File: src/rtl/vdp_pkg.sv
// Shared types and default timing for the VDP VRAM scheduler.
package vdp_pkg;
    typedef enum logic [1:0] {
        CODE_VRD  = 2'd0,
        CODE_VWR  = 2'd1,
        CODE_REG  = 2'd2,
        CODE_CRAM = 2'd3
    } code_e;

    typedef enum logic [1:0] {
        P_NONE = 2'd0,
        P_RD   = 2'd1,
        P_WR   = 2'd2
    } pend_e;

    localparam int SLOT_LEN_DEF = 8;
    localparam int RD_LAT_DEF   = 3;
endpackage

File: src/rtl/vdp_slot_timer.sv
// Free-running VRAM slot counter: flags slot cycle 0 and the I/O read-capture cycle.
module vdp_slot_timer
    import vdp_pkg::*;
#(
    parameter int SLOT_LEN = SLOT_LEN_DEF,
    parameter int RD_LAT   = RD_LAT_DEF
) (
    input  logic clk_i,
    input  logic rst_i,
    output logic slot_start_o,
    output logic rd_cap_o
);
    localparam int CW = (SLOT_LEN > 1) ? $clog2(SLOT_LEN) : 1;

    logic [CW-1:0] cnt_q, cnt_d;

    always_comb begin
        cnt_d = cnt_q + CW'(1);
        if (cnt_q == CW'(SLOT_LEN - 1)) cnt_d = '0;
    end

    always_ff @(posedge clk_i) begin
        if (rst_i) cnt_q <= '0;
        else       cnt_q <= cnt_d;
    end

    // Gated with reset so every output reads 0 while reset is held.
    assign slot_start_o = !rst_i && (cnt_q == '0);
    assign rd_cap_o     = !rst_i && (cnt_q == CW'(RD_LAT));
endmodule

File: src/rtl/vdp_vram_sched.sv
// VDP CPU port controller: address/code register, read-ahead buffer and slotted VRAM I/O access.
module vdp_vram_sched
    import vdp_pkg::*;
#(
    parameter int SLOT_LEN = SLOT_LEN_DEF,
    parameter int RD_LAT   = RD_LAT_DEF
) (
    input  logic        clk_100_i,
    input  logic        rst_i,
    input  logic        cpu_ctrl_we_i,
    input  logic        cpu_data_we_i,
    input  logic        cpu_data_re_i,
    input  logic [7:0]  cpu_wdata_i,
    output logic [7:0]  cpu_rdata_o,
    output logic        cpu_busy_o,
    output logic        cpu_overrun_o,
    output logic        reg_we_o,
    output logic [3:0]  reg_num_o,
    output logic [7:0]  reg_data_o,
    output logic        cram_we_o,
    output logic [4:0]  cram_addr_o,
    output logic [7:0]  cram_data_o,
    output logic        slot_start_o,
    output logic        vram_go_o,
    output logic [13:0] vram_addr_o,
    output logic        vram_we_o,
    output logic        vram_re_o,
    output logic [7:0]  vram_wdata_o,
    input  logic [7:0]  vram_rdata_i
);
    logic slot0, rd_cap;

    vdp_slot_timer #(.SLOT_LEN(SLOT_LEN), .RD_LAT(RD_LAT)) u_timer (
        .clk_i       (clk_100_i),
        .rst_i       (rst_i),
        .slot_start_o(slot0),
        .rd_cap_o    (rd_cap)
    );

    logic [13:0] addr_q, addr_d, paddr_q, paddr_d;
    code_e       code_q, code_d;
    pend_e       pend_q, pend_d;
    logic        flag_q, flag_d, issued_q, issued_d;
    logic [7:0]  rbuf_q, rbuf_d, pdata_q, pdata_d;
    logic        reg_we_q, reg_we_d, cram_we_q, cram_we_d, ovr_q, ovr_d;
    logic [3:0]  reg_num_q, reg_num_d;
    logic [7:0]  reg_data_q, reg_data_d, cram_data_q, cram_data_d;
    logic [4:0]  cram_addr_q, cram_addr_d;
    logic [1:0]  nstb;
    logic        busy;

    assign busy = (pend_q != P_NONE);
    assign nstb = {1'b0, cpu_ctrl_we_i} + {1'b0, cpu_data_we_i} + {1'b0, cpu_data_re_i};

    always_comb begin
        addr_d      = addr_q;
        code_d      = code_q;
        flag_d      = flag_q;
        rbuf_d      = rbuf_q;
        pend_d      = pend_q;
        issued_d    = issued_q;
        paddr_d     = paddr_q;
        pdata_d     = pdata_q;
        reg_we_d    = 1'b0;
        reg_num_d   = reg_num_q;
        reg_data_d  = reg_data_q;
        cram_we_d   = 1'b0;
        cram_addr_d = cram_addr_q;
        cram_data_d = cram_data_q;
        ovr_d       = (nstb > 2'd1) || (busy && nstb != 2'd0);

        if (slot0 && pend_q == P_WR) pend_d = P_NONE;
        if (slot0 && pend_q == P_RD) issued_d = 1'b1;
        // issued_q keeps a read scheduled just before cycle RD_LAT from capturing stale data.
        if (rd_cap && issued_q) begin
            rbuf_d   = vram_rdata_i;
            pend_d   = P_NONE;
            issued_d = 1'b0;
        end

        if (!busy) begin
            if (cpu_ctrl_we_i) begin
                if (!flag_q) begin
                    addr_d[7:0] = cpu_wdata_i;
                    flag_d      = 1'b1;
                end else begin
                    flag_d = 1'b0;
                    code_d = code_e'(cpu_wdata_i[7:6]);
                    addr_d = {cpu_wdata_i[5:0], addr_q[7:0]};
                    case (code_e'(cpu_wdata_i[7:6]))
                        CODE_VRD: begin
                            pend_d  = P_RD;
                            paddr_d = addr_d;
                            addr_d  = addr_d + 14'd1;
                        end
                        CODE_REG: begin
                            reg_we_d   = 1'b1;
                            reg_num_d  = cpu_wdata_i[3:0];
                            reg_data_d = addr_q[7:0];
                        end
                        default: ;
                    endcase
                end
            end else if (cpu_data_we_i) begin
                flag_d = 1'b0;
                addr_d = addr_q + 14'd1;
                if (code_q == CODE_CRAM) begin
                    cram_we_d   = 1'b1;
                    cram_addr_d = addr_q[4:0];
                    cram_data_d = cpu_wdata_i;
                end else begin
                    pend_d  = P_WR;
                    paddr_d = addr_q;
                    pdata_d = cpu_wdata_i;
                    rbuf_d  = cpu_wdata_i;
                end
            end else if (cpu_data_re_i) begin
                flag_d  = 1'b0;
                pend_d  = P_RD;
                paddr_d = addr_q;
                addr_d  = addr_q + 14'd1;
            end
        end
    end

    always_ff @(posedge clk_100_i) begin
        if (rst_i) begin
            addr_q      <= '0;
            code_q      <= CODE_VRD;
            flag_q      <= 1'b0;
            rbuf_q      <= '0;
            pend_q      <= P_NONE;
            issued_q    <= 1'b0;
            paddr_q     <= '0;
            pdata_q     <= '0;
            reg_we_q    <= 1'b0;
            reg_num_q   <= '0;
            reg_data_q  <= '0;
            cram_we_q   <= 1'b0;
            cram_addr_q <= '0;
            cram_data_q <= '0;
            ovr_q       <= 1'b0;
        end else begin
            addr_q      <= addr_d;
            code_q      <= code_d;
            flag_q      <= flag_d;
            rbuf_q      <= rbuf_d;
            pend_q      <= pend_d;
            issued_q    <= issued_d;
            paddr_q     <= paddr_d;
            pdata_q     <= pdata_d;
            reg_we_q    <= reg_we_d;
            reg_num_q   <= reg_num_d;
            reg_data_q  <= reg_data_d;
            cram_we_q   <= cram_we_d;
            cram_addr_q <= cram_addr_d;
            cram_data_q <= cram_data_d;
            ovr_q       <= ovr_d;
        end
    end

    assign cpu_rdata_o   = rbuf_q;
    assign cpu_busy_o    = busy;
    assign cpu_overrun_o = ovr_q;
    assign reg_we_o      = reg_we_q;
    assign reg_num_o     = reg_num_q;
    assign reg_data_o    = reg_data_q;
    assign cram_we_o     = cram_we_q;
    assign cram_addr_o   = cram_addr_q;
    assign cram_data_o   = cram_data_q;
    assign slot_start_o  = slot0;
    assign vram_go_o     = slot0;
    assign vram_we_o     = slot0 && (pend_q == P_WR);
    assign vram_re_o     = slot0 && (pend_q == P_RD);
    assign vram_addr_o   = (vram_we_o || vram_re_o) ? paddr_q : 14'd0;
    assign vram_wdata_o  = vram_we_o ? pdata_q : 8'd0;
endmodule

File: config.mk
export PLATFORM = asap7
export DESIGN_NAME = vdp_vram_sched
export DESIGN_NICKNAME = d
export VERILOG_FILES = /design/src/rtl/vdp_pkg.sv /design/src/rtl/vdp_slot_timer.sv /design/src/rtl/vdp_vram_sched.sv
export SDC_FILE = /design/constraint.sdc
export NUM_CORES = 1
export LEC_CHECK = 0
export BUFFER_PORTS_ARGS = -buffer_cell BUFx2_ASAP7_75t_R
export CAP_MARGIN = 0
export CORE_MARGIN = 1
export CORE_UTILIZATION = 25
export CORNER = TC
export DETAILED_ROUTE_END_ITERATION = 10
export PLACE_DENSITY = 0.52
export REMOVE_ABC_BUFFERS = 1
export SETUP_SLACK_MARGIN = 20.0
export SYNTH_ARGS = -nofsm -noshare
export SYNTH_HDL_FRONTEND = slang
export SYNTH_SLANG_ARGS = --single-unit
File: constraint.sdc
# times in ps, capacitances in fF
create_clock -name clk_100_i -period 447 [get_ports clk_100_i]
set_clock_uncertainty 10 [all_clocks]
set_input_delay 111.75 -clock clk_100_i [delete_from_list [all_inputs] [get_ports clk_100_i]]
set_output_delay 111.75 -clock clk_100_i [all_outputs]
set_load 10 [all_outputs]
# == Yosys cells after proc, flatten, opt, wreduce, memory -nomap -nowiden ==
# Index checks and enable logic that the tools add are counted.
# totals
ff_bits,81
latch_bits,0
ramBits,0
rom_bits,0
in_bits,21
word_cells,98
n_memories,0
# op_classes
n_addsub,5
mul,0
n_div,0
magnitude_cmp,1
n_eq_ne,10
shifts,0
n_mux,34
bitwise,5
reduce_logical,26
# op_table
cell,n
$mux W14,11
$mux W8,7
$add A14 B1 Y14 const B,2
$mux W2,9
$reduce_and A4 Y1,3
$reduce_and A3 Y1,3
$reduce_or A4 Y1,2
$eq A2 B2 Y1 const B,3
$logic_and A1 B1 Y1,6
$mux W1,6
$mux W6,1
$not A1 Y1,5
$reduce_and A5 Y1,1
$ne A2 B1 Y1 const B,2
$reduce_bool A2 Y1,2
$reduce_or A2 Y1,2
$add A3 B1 Y3 const B,1
$eq A3 B2 Y1 const B,1
$eq A3 B3 Y1 const B,1
$logic_not A3 Y1,1
$ne A3 B2 Y1 const B,1
$ne A3 B3 Y1 const B,1
$reduce_bool A3 Y1,1
$add A1 B1 Y2,1
7 further kinds,8

# == Longest topological paths before layout ==
# Gate-level depths: netlist of the first run.
# depth
depth_word,9
ltp_mapped,7
mapped_depth_nobuf,6

# == By module ==
# A second synthesis of the first run with hierarchy kept.
# unflattened
cells_unflattened,485
hier_area_um2,59.865
# modules_own_cells
mod,n_inst,cells_each,area_each_um2
vdp_vram_sched,1,472,57.999
vdp_slot_timer,1,13,1.866

# == Worst setup path before layout of the first run ==
# Ideal clock, no wire load.
# synth_path
path_kind,input port to output port
start,input port rst_i
end,output port vram_addr_o[10]
arrival_ps,338.7
required_time_ps,325.2
setup_slack_ps,-13.4
path_stages,6
path_buffers,2
cell_sequence,OR4x1 -> OR3x1 -> BUFx2 -> AND2x2 -> BUFx3 -> NOR2x1
# synth_via
elab_chain_len,5
# synth_rtl
item,line_no,source
start: declaration,vdp_vram_sched.sv:9,"input logic rst_i,"
$logic_not A1 Y1 (*),vdp_slot_timer.sv:28,assign slot_start_o = !rst_i && (cnt_q == '0);
$logic_and A1 B1 Y1 (*),vdp_slot_timer.sv:28,
"$logic_and A1 B1 Y1, on equally long branches","vdp_vram_sched.sv:173, vdp_vram_sched.sv:174",
$logic_or A1 B1 Y1 (*),vdp_vram_sched.sv:175,assign vram_addr_o = (vram_we_o || vram_re_o) ? paddr_q : 14'd0;
$mux W14 (*),vdp_vram_sched.sv:175,
end: declaration,vdp_vram_sched.sv:25,"output logic [13:0] vram_addr_o,"
# Mark *: on every way between the ends. The rest lies on a longest branch, timed or not.

# == Final worst setup path of the first run ==
# layout_path
start,register u_timer.cnt_q[2]
end,output port vram_addr_o[4]
# layout_via
elab_chain_len,5
# layout_rtl
item,line_no,source
start: declaration,vdp_slot_timer.sv:15,"logic [CW-1:0] cnt_q, cnt_d;"
start signal: assignment,vdp_slot_timer.sv:24,else cnt_q <= cnt_d;
$logic_not A3 Y1 (*),vdp_slot_timer.sv:28,
$logic_and A1 B1 Y1 (*),vdp_slot_timer.sv:28,
"$logic_and A1 B1 Y1, on equally long branches","vdp_vram_sched.sv:173, vdp_vram_sched.sv:174",
$logic_or A1 B1 Y1 (*),vdp_vram_sched.sv:175,
$mux W14 (*),vdp_vram_sched.sv:175,
# Marked as above.

==> results of run 1 <==
## stage by stage
stage | std cells | total power (W) | hold slack (ps) | setup TNS (ps)
finish | 690 | 0.0005187 | 50.55 | 0
global route | 690 | 0.0005353 | 53.41 | -10.72
CTS | 689 | 0.0005205 | 50.64 | 0
detailed placement | 669 | 0.0003649 | 50.79 | -14.00
global placement | 669 | 0.0003640 | 49.55 | 0
floorplan | 459 | 0.0003375 | 45.75 | -148.3
## state kept, by name, indices dropped and copies added, names as in the netlist, 2 cells and up
name           flops
code_q             2
cpu_rdata_o        8
cram_addr_o        5
addr_q            14
pdata_q            8
u_timer.cnt_q      3
paddr_q           14
reg_num_o          4
cram_data_o        8
pend_q             2
reg_data_o         8
## worst paths after layout
kind | endpoint | slack (ps) | cells past startpoint
setup / recovery | vram_addr_o[4] | 14 | 6
hold / removal | issued_q | 51 | 1
hold reg to reg | issued_q | 51 | 1
setup reg to reg | addr_q[13] | 107 | 5
## layout make-up
| class | instances | area (um2) | share of cell area, % |
|---|---|---|---|
| clock inverter | 6 | 1.283 | 1.737 |
| timing repair buffer | 100 | 9.346 | 12.66 |
| sequential | 81 | 23.62 | 31.98 |
| tap | 114 | 3.324 | 4.501 |
| multi-input combinational | 301 | 31.49 | 42.65 |
| inverter | 78 | 3.426 | 4.640 |
| clock buffer | 10 | 1.356 | 1.836 |
## power by group
part / internal [W] / switching, W / leakage (nW)
sequential: 0.000234 / 0.0000153 / 18.1
clock: 0.0000679 / 0.0000902 / 2.61
combinational: 0.0000450 / 0.0000662 / 49.6
total: 0.000347 / 0.000172 / 70.3
## routing by layer
metal	wire, um	vias up	global-route usage [%]	share of wire (%)
M5	61	0	2.178	4.1
M6	0	0	0	0
M2	631	2489	13.76	42
M4	125	56	2.207	8.3
M1	-	1815	-	-
M3	684	235	11.17	45
M7	0	-	0	0
## cell usage after synthesis, drive strengths merged (8+ instances only)
| cell | n |
|---|---|
| AO32 | 9 |
| AND3 | 8 |
| AO21 | 36 |
| OR3 | 17 |
| AND2 | 15 |
| OA21 | 33 |
| NAND2 | 42 |
| INV | 78 |
| OA211 | 45 |
| BUF | 34 |
| AOI21 | 9 |
| NOR2 | 44 |
| DFFHQN | 81 |
## cell families after synthesis
| group | Yosys count | share of synthesized area, % |
|---|---|---|
| xor+xnor | 5 | 1.355 |
| flops | 81 | 39.19 |
| compound gates | 145 | 26.49 |
| buf+inv | 112 | 10.09 |
| fa+ha+maj | 1 | 0.2177 |
| simple gates | 149 | 22.67 |
## what timing repair did
action / 4_1_cts / 5_1_grt
hold buffers: 0 / 0
endpoints found under the setup margin: 23 / 24
pin swaps: 4 / 1
setup buffers: 3 / 1
cloned: 1 / 0
resized for setup: 65 / 24
==> results.ini, run 1 <==
[cells_and_area]
finalNetCount = 592
final_cell_mix = DFFHQNx1, INVx1, BUFx2
antenna_cells = 0
fin_util_pct = 30.96
drive_above_1_share_pct = 40.10
area_growth_pct = 22.52
final_area_um2 = 73.85
final_common_cell = DFFHQNx1
fill_cells = 1122

[critical_path]
critical_path_class = reg -> out
path_cells = INVx1 -> OR4x1 -> OR3x1 -> AND2x6 -> NOR2x1 -> BUFx6f
crit_slowest_cell = DFFHQNx1
start_kind = flop
cp.required_ps = 325
worst-path-buf-inv = 2
startpoint = u_timer.cnt_q[2]
max_stage_delay_ps = 61
critPathCaptureType = output port
crit_family = simple AND/OR/NAND/NOR gates
timing.rr.start = addr_q[1]
cp_max_fo = 7
critPathArrivalTime_ps = 311

[detailed_routing]
drt-total-wl_mm = 1.504
detail-route-antenna-nets = 0
vias = 4595
drcViolationCount = 0
wl_per_cell_um = 2.180
drt_iter0_drc = 99
viasPerCell = 6.659
first_pass_iters = 4

[floorplanning]
num_io_pins = 84
die_w_um = 17.53
core_um2 = 238.5
num_rows = 57
start_util_pct = 25.27
die_area_um2 = 307.2
die_h_um = 17.53

[cts]
clock_sinks = 81
root_buffer = BUFx4
clk_pin_slew_ps = 30
cts_htree_levels = 3
insertion_delay_ps = 68
cts_tree = built
cts_buffers = 9
cts_buffer_depth = 2

[synthesis]
yosys_register_bits = 81
async_reset_ff_share_pct = 0
synth_top_area_share_pct = 39.19
syn_area_um2 = 60.27
synth_top_area_cell = DFFHQNx1
synth-warning-count = 1
synth_cells = 493
ys.flop_type = DFFHQNx1
ys_types = 32
yosysSeqAreaShare_pct = 39.19
synth_area_leaders = DFFHQNx1, OA211x2, NOR2x1
avgSynthCellArea_um2 = 0.1223

[worst_hold_path]
hp-class = reg -> reg
hold_start = issued_q

[sta]
setup_slack_ps = 14.30
fin_crit_ps = 432.7
hold_viol = 0
worstMarginPinSlew_ps = 178.4
maxSlewHeadroom_pct = 44.26
setup_viol = 0
max_freq_ghz = 2.311
maxSlewViolCount = 0
rsz0062_at_grt = true
period_share_pct = 96.80

[run]
maxCapViolations = 0

[power]
p_per_area_nw_per_um2 = 7023
ir_worst_vdd_mv = 2.392
p_leak_nw = 70.27

[placed_design]
hpwl_mm = 1.072
place.gp.congestion = 0.5396
post_dp_cell_area_um2 = 68.13
io_buffers = 83
dpl_worst_slack_ps = -2.345

[grt]
grt_pass1_wl_mm = 2.289
track_usage_pct = 5.968
grt_max_degree = 31
grt-ovfl-total = 0
grt_pass1_vias = 4294

[outcome]
status = finished, final reports clean

(Power assumes the default switching activity.)
==> run 2: changes to the inputs <==
==> constraint.sdc (replaced) <==
# times in ps, capacitances in fF
create_clock -name clk_100_i -period 447 [get_ports clk_100_i]
set_clock_uncertainty 10 [all_clocks]
set_input_delay 44.7 -clock clk_100_i [delete_from_list [all_inputs] [get_ports clk_100_i]]
set_output_delay 44.7 -clock clk_100_i [all_outputs]
set_load 10 [all_outputs]
==> run 2 against run 1 <==
Against the previous run: register-to-register slack worse by 12 ps; largest cell class unchanged; cell area down 4.5%; global-route usage down 0.20 points; highest routed layer unchanged.
==> results.ini, run 2 (same netlist as run 1, synthesis figures left out) <==
[outcome]
status = finished, final reports clean

[worst_hold_path]
hp-class = in -> reg
hold_start = vram_rdata_i[2]

[critical_path]
critPathCaptureType = output port
startpoint = u_timer.cnt_q[1]
critical_path_class = reg -> out
timing.rr.start = flag_q
start_kind = flop
cp_max_fo = 14
cp.required_ps = 392
critPathArrivalTime_ps = 336

[cts]
cts_buffers = 9
insertion_delay_ps = 67
cts-hold-fix-buffers = 0
root_buffer = BUFx4
cts_htree_levels = 3
clock_sinks = 81
cts_buffer_depth = 2
cts_tree = built
clk_pin_slew_ps = 29

[detailed_routing]
detail-route-antenna-nets = 0
wl_m4_um = 139
drcViolationCount = 0
drt_iter0_drc = 103
wl_per_cell_um = 2.152
first_pass_iters = 4
viasPerCell = 6.685
vias = 4539
wl_m3_um = 648
drt-total-wl_mm = 1.461
wl_m2_um = 620

[floorplanning]
num_rows = 57
num_io_pins = 84
die_h_um = 17.53
core_um2 = 238.5
die_w_um = 17.53
die_area_um2 = 307.2
start_util_pct = 25.27

[cells_and_area]
multi_input_comb_area_um2 = 30.63
antenna_cells = 0
register_area_um2 = 23.62
finalNetCount = 581
final_common_cell = BUFx2
area_growth_pct = 17.00
drive_above_1_share_pct = 36.81
final_cell_mix = BUFx2, DFFHQNx1, INVx1
final_area_um2 = 70.52
fill_cells = 1123
top_regs = addr_q x14, paddr_q x14

[power]
ir_worst_vdd_mv = 1.812
p_per_area_nw_per_um2 = 7377
p_leak_nw = 61.77

[placed_design]
place.gp.congestion = 0.5363
hpwl_mm = 1.062
io_buffers = 83
post_dp_cell_area_um2 = 67.67
dpl_worst_slack_ps = 87.36

[sta]
maxSlewViolCount = 0
maxSlewHeadroom_pct = 41.26
worstMarginPinSlew_ps = 188.0
fin_crit_ps = 390.9
hold_viol = 0
fin_setup_tns_ps = 0
max_freq_ghz = 2.558
rsz0062_at_grt = false
whs_ps = 6.848
setup_slack_ps = 56.13
period_share_pct = 87.44
setup_viol = 0

[grt]
grt_pass1_wl_mm = 2.211
grt_max_degree = 30
track_usage_pct = 5.766
grt_pass1_vias = 4136
grt-ovfl-total = 0

[run]
maxCapViolations = 0

run 2: cell count changes in the layout (fill, tap and decap cells not counted):
cell | previous run | this run
AND2x4 | 0 | 1
AND2x6 | 2 | 0
BUFx10 | 0 | 1
BUFx2 | 59 | 83
BUFx3 | 16 | 6
BUFx6f | 25 | 1
CKINVDCx5p33 | 2 | 1
CKINVDCx6p67 | 1 | 2
INVx3 | 1 | 0
NOR2x1 | 33 | 44
NOR2x2 | 11 | 0
OR3x1 | 16 | 17
OR3x2 | 1 | 0
run 2: cell type report:
type	count	share of cell area (%)
clock inverters	5	1.757
inverters	78	4.858
repair buffers	90	9.531
flip-flops and latches	81	33.49
multi-input cells	300	43.44
clock buffers	11	2.212
well taps	114	4.714
run 2: path summary, 6_finish.rpt:
path	slack, ps	cells after the start	to
worst min-delay path	7	3	cpu_rdata_o[2]
worst max register to register	96	4	paddr_q[8]
worst max-delay path	56	6	vram_addr_o[6]
worst min register to register	49	1	issued_q
run 2: metal layers:
layer  GRT usage [%]  vias to the layer above  share of wire, %
M2             13.70                     2447                42
M3             10.36                      257                44
M4             2.502                       42               9.5
M6                 0                        0                 0
M1                 -                     1793                 -
M7                 0                        -                 0
M5             1.846                        0               3.7
run 2: worst max-delay path, cell delays in order (launching register included):
cell,delay [ps]
DFFHQNx1,68
INVx1,12
OR4x1,44
OR3x1,43
AND2x4,40
NOR2x1,17
BUFx2,40
run 2: timing repair:
item                       4_1_cts  5_1_grt
resized for setup                0        1
setup buffers                    0        0
setup endpoints to repair        0        1
run 2: through the flow:
step	power, W	utilization, %	std cells
global route	0.0005367	29.57	679
detailed placement	0.0003633	28.37	663
finish	0.0005202	29.57	679
floorplan	0.0003375	-	459
global placement	0.0003626	28.37	663
CTS	0.0005244	29.54	679
run 2: power by group:
group | internal [W] | switching, W
registers | 0.000234 | 0.0000145
clock network | 0.0000767 | 0.0000895
logic | 0.0000413 | 0.0000641
total | 0.000352 | 0.000168
==> run 3: changes to the inputs <==
--- a/config.mk
+++ b/config.mk
@@ -7,6 +7,7 @@
 export LEC_CHECK = 0
 export BUFFER_PORTS_ARGS = -buffer_cell BUFx2_ASAP7_75t_R
 export CAP_MARGIN = 0
+export CORE_ASPECT_RATIO = 1.2
 export CORE_MARGIN = 1
 export CORE_UTILIZATION = 25
 export CORNER = TC
==> run 3 against run 2 <==
Against the previous run: clock power is 3% lower; clock-buffer cell count grew 3; critical path depth is the same; first-iteration DRC count is 23% lower; highest routed layer unchanged; register-to-register slack better by 2 ps; die area barely moved; final cell count up 1.2%; sequential power hardly changed; flip-flop and latch count unchanged.
==> results.ini, run 3 (same netlist as run 1, synthesis figures left out) <==
[critical_path]
critPathArrivalTime_ps = 350
max_stage_delay_ps = 68
critical_path_class = reg -> out
cp.required_ps = 392
cp_max_fo = 14
crit_slowest_cell = DFFHQNx1
start_kind = flop
critPathCaptureType = output port
path_cells = INVx1 -> OR4x1 -> OR3x1 -> AND2x2 -> NOR2x1 -> BUFx2

[grt]
grtUsagem4_pct = 2.392
grt-busiest-layer = M2
grt_max_degree = 45
track_usage_pct = 5.724
grt_pass1_vias = 4241
use_m3_pct = 10.62
grt-ovfl-total = 0
use_m2_pct = 13.09
grt_pass1_wl_mm = 2.232

[floorplanning]
num_io_pins = 84
num_rows = 62
die_h_um = 19.01
start_util_pct = 25.45
core_um2 = 236.8
die_area_um2 = 307.5
die_w_um = 16.17

[cts]
cts_tree = built
cts_htree_levels = 3
cts_buffers = 9
clock_sinks = 81
insertion_delay_ps = 66
root_buffer = BUFx4
clk_pin_slew_ps = 27
cts-hold-fix-buffers = 0
post_cts_resized = 0
cts_buffer_depth = 2
postCtsSetupBuffers = 0

[detailed_routing]
drcViolationCount = 0
drt_iter0_drc = 79
first_pass_iters = 4
viasPerCell = 6.537
vias = 4491
drt-total-wl_mm = 1.435
detail-route-antenna-nets = 0
wl_per_cell_um = 2.089

[cells_and_area]
final_common_cell = BUFx2
fin_util_pct = 29.50
top_regs = addr_q x14, paddr_q x14
area_growth_pct = 15.92
final_cell_mix = BUFx2, DFFHQNx1, INVx1
drive_above_1_share_pct = 36.59
fill_cells = 1126
finalNetCount = 579
antenna_cells = 0

[sta]
fin_setup_tns_ps = 0
period_share_pct = 90.64
maxSlewViolCount = 0
worstMarginPinSlew_ps = 179.1
hold_viol = 0
max_freq_ghz = 2.468
maxSlewHeadroom_pct = 44.02
rsz0062_at_grt = false
fin_crit_ps = 405.2
setup_viol = 0

[power]
power_switching_w = 0.0001558
p_per_area_nw_per_um2 = 7364
clock_power_share_pct = 31.3
swShare_pct = 30.28
p_int_w = 0.0003587
pwr-share-comb_pct = 20.4
p_leak_nw = 61.25
ir_worst_vdd_mv = 1.772
seq_power_share_pct = 48.3

[placed_design]
place.gp.congestion = 0.5504
io_buffers = 83
hpwl_mm = 1.044

[run]
maxCapViolations = 0

[outcome]
status = finished, final reports clean

[worst_hold_path]
hp-class = in -> reg

run 3: cell count changes in the layout (fill, tap and decap cells not counted), sizes merged:
cell / change
CKINVDC: -3
BUF: +1
run 3: metrics by stage:
stage	hold WS (ps)	area (um2)	total power, W	setup slack, ps	cells
6_report	8.305	69.87	0.0005145	41.83	687
5_1_grt	3.939	69.87	0.0005301	21.59	687
4_1_cts	6.440	69.87	0.0005183	35.72	687
3_5_place_dp	49.29	67.78	0.0003627	90.78	671
3_3_place_gp	49.73	67.78	0.0003622	94.83	671
2_1_floorplan	29.41	57.62	0.0003375	100.1	459
run 3: path summary, 6_finish.rpt:
path	startpoint	to	slack [ps]	cells past startpoint
setup / recovery	u_timer.cnt_q[1]	vram_addr_o[4]	42	6
hold / removal	vram_rdata_i[5]	cpu_rdata_o[5]	8	3
setup reg to reg	flag_q	paddr_q[8]	97	4
hold reg to reg	issued_q	issued_q	49	1
run 3: layer usage:
metal	vias up	wire [um]
M1	1789	-
M2	2415	597
M3	230	655
M4	57	126
M5	0	54
M6	0	0
M7	-	0
run 3: area by class of cell:
cell class	count	area (um2)	area share (%)
well taps	124	3.616	5.175
inverters	78	3.426	4.904
clock buffers	14	1.910	2.734
repair buffers	88	6.546	9.370
clock inverters	2	0.1750	0.2504
flip-flops and latches	81	23.62	33.81
multi-input cells	300	30.57	43.76
run 3: critical path: cells and delay by family (launching register included):
kind                   cells  cell delay, ps
DFF                        1              68
and+or+nand+nor            4             155
buffers and inverters      2              53
run 3: power by group through the flow:
stage	clock network [W]	logic, W	registers, W
global placement	0	0.000105	0.000258
floorplan	0	0.0000819	0.000256
global route	0.000170	0.000110	0.000250
finish	0.000161	0.000105	0.000249
CTS	0.000164	0.000106	0.000249
detailed placement	0	0.000105	0.000258
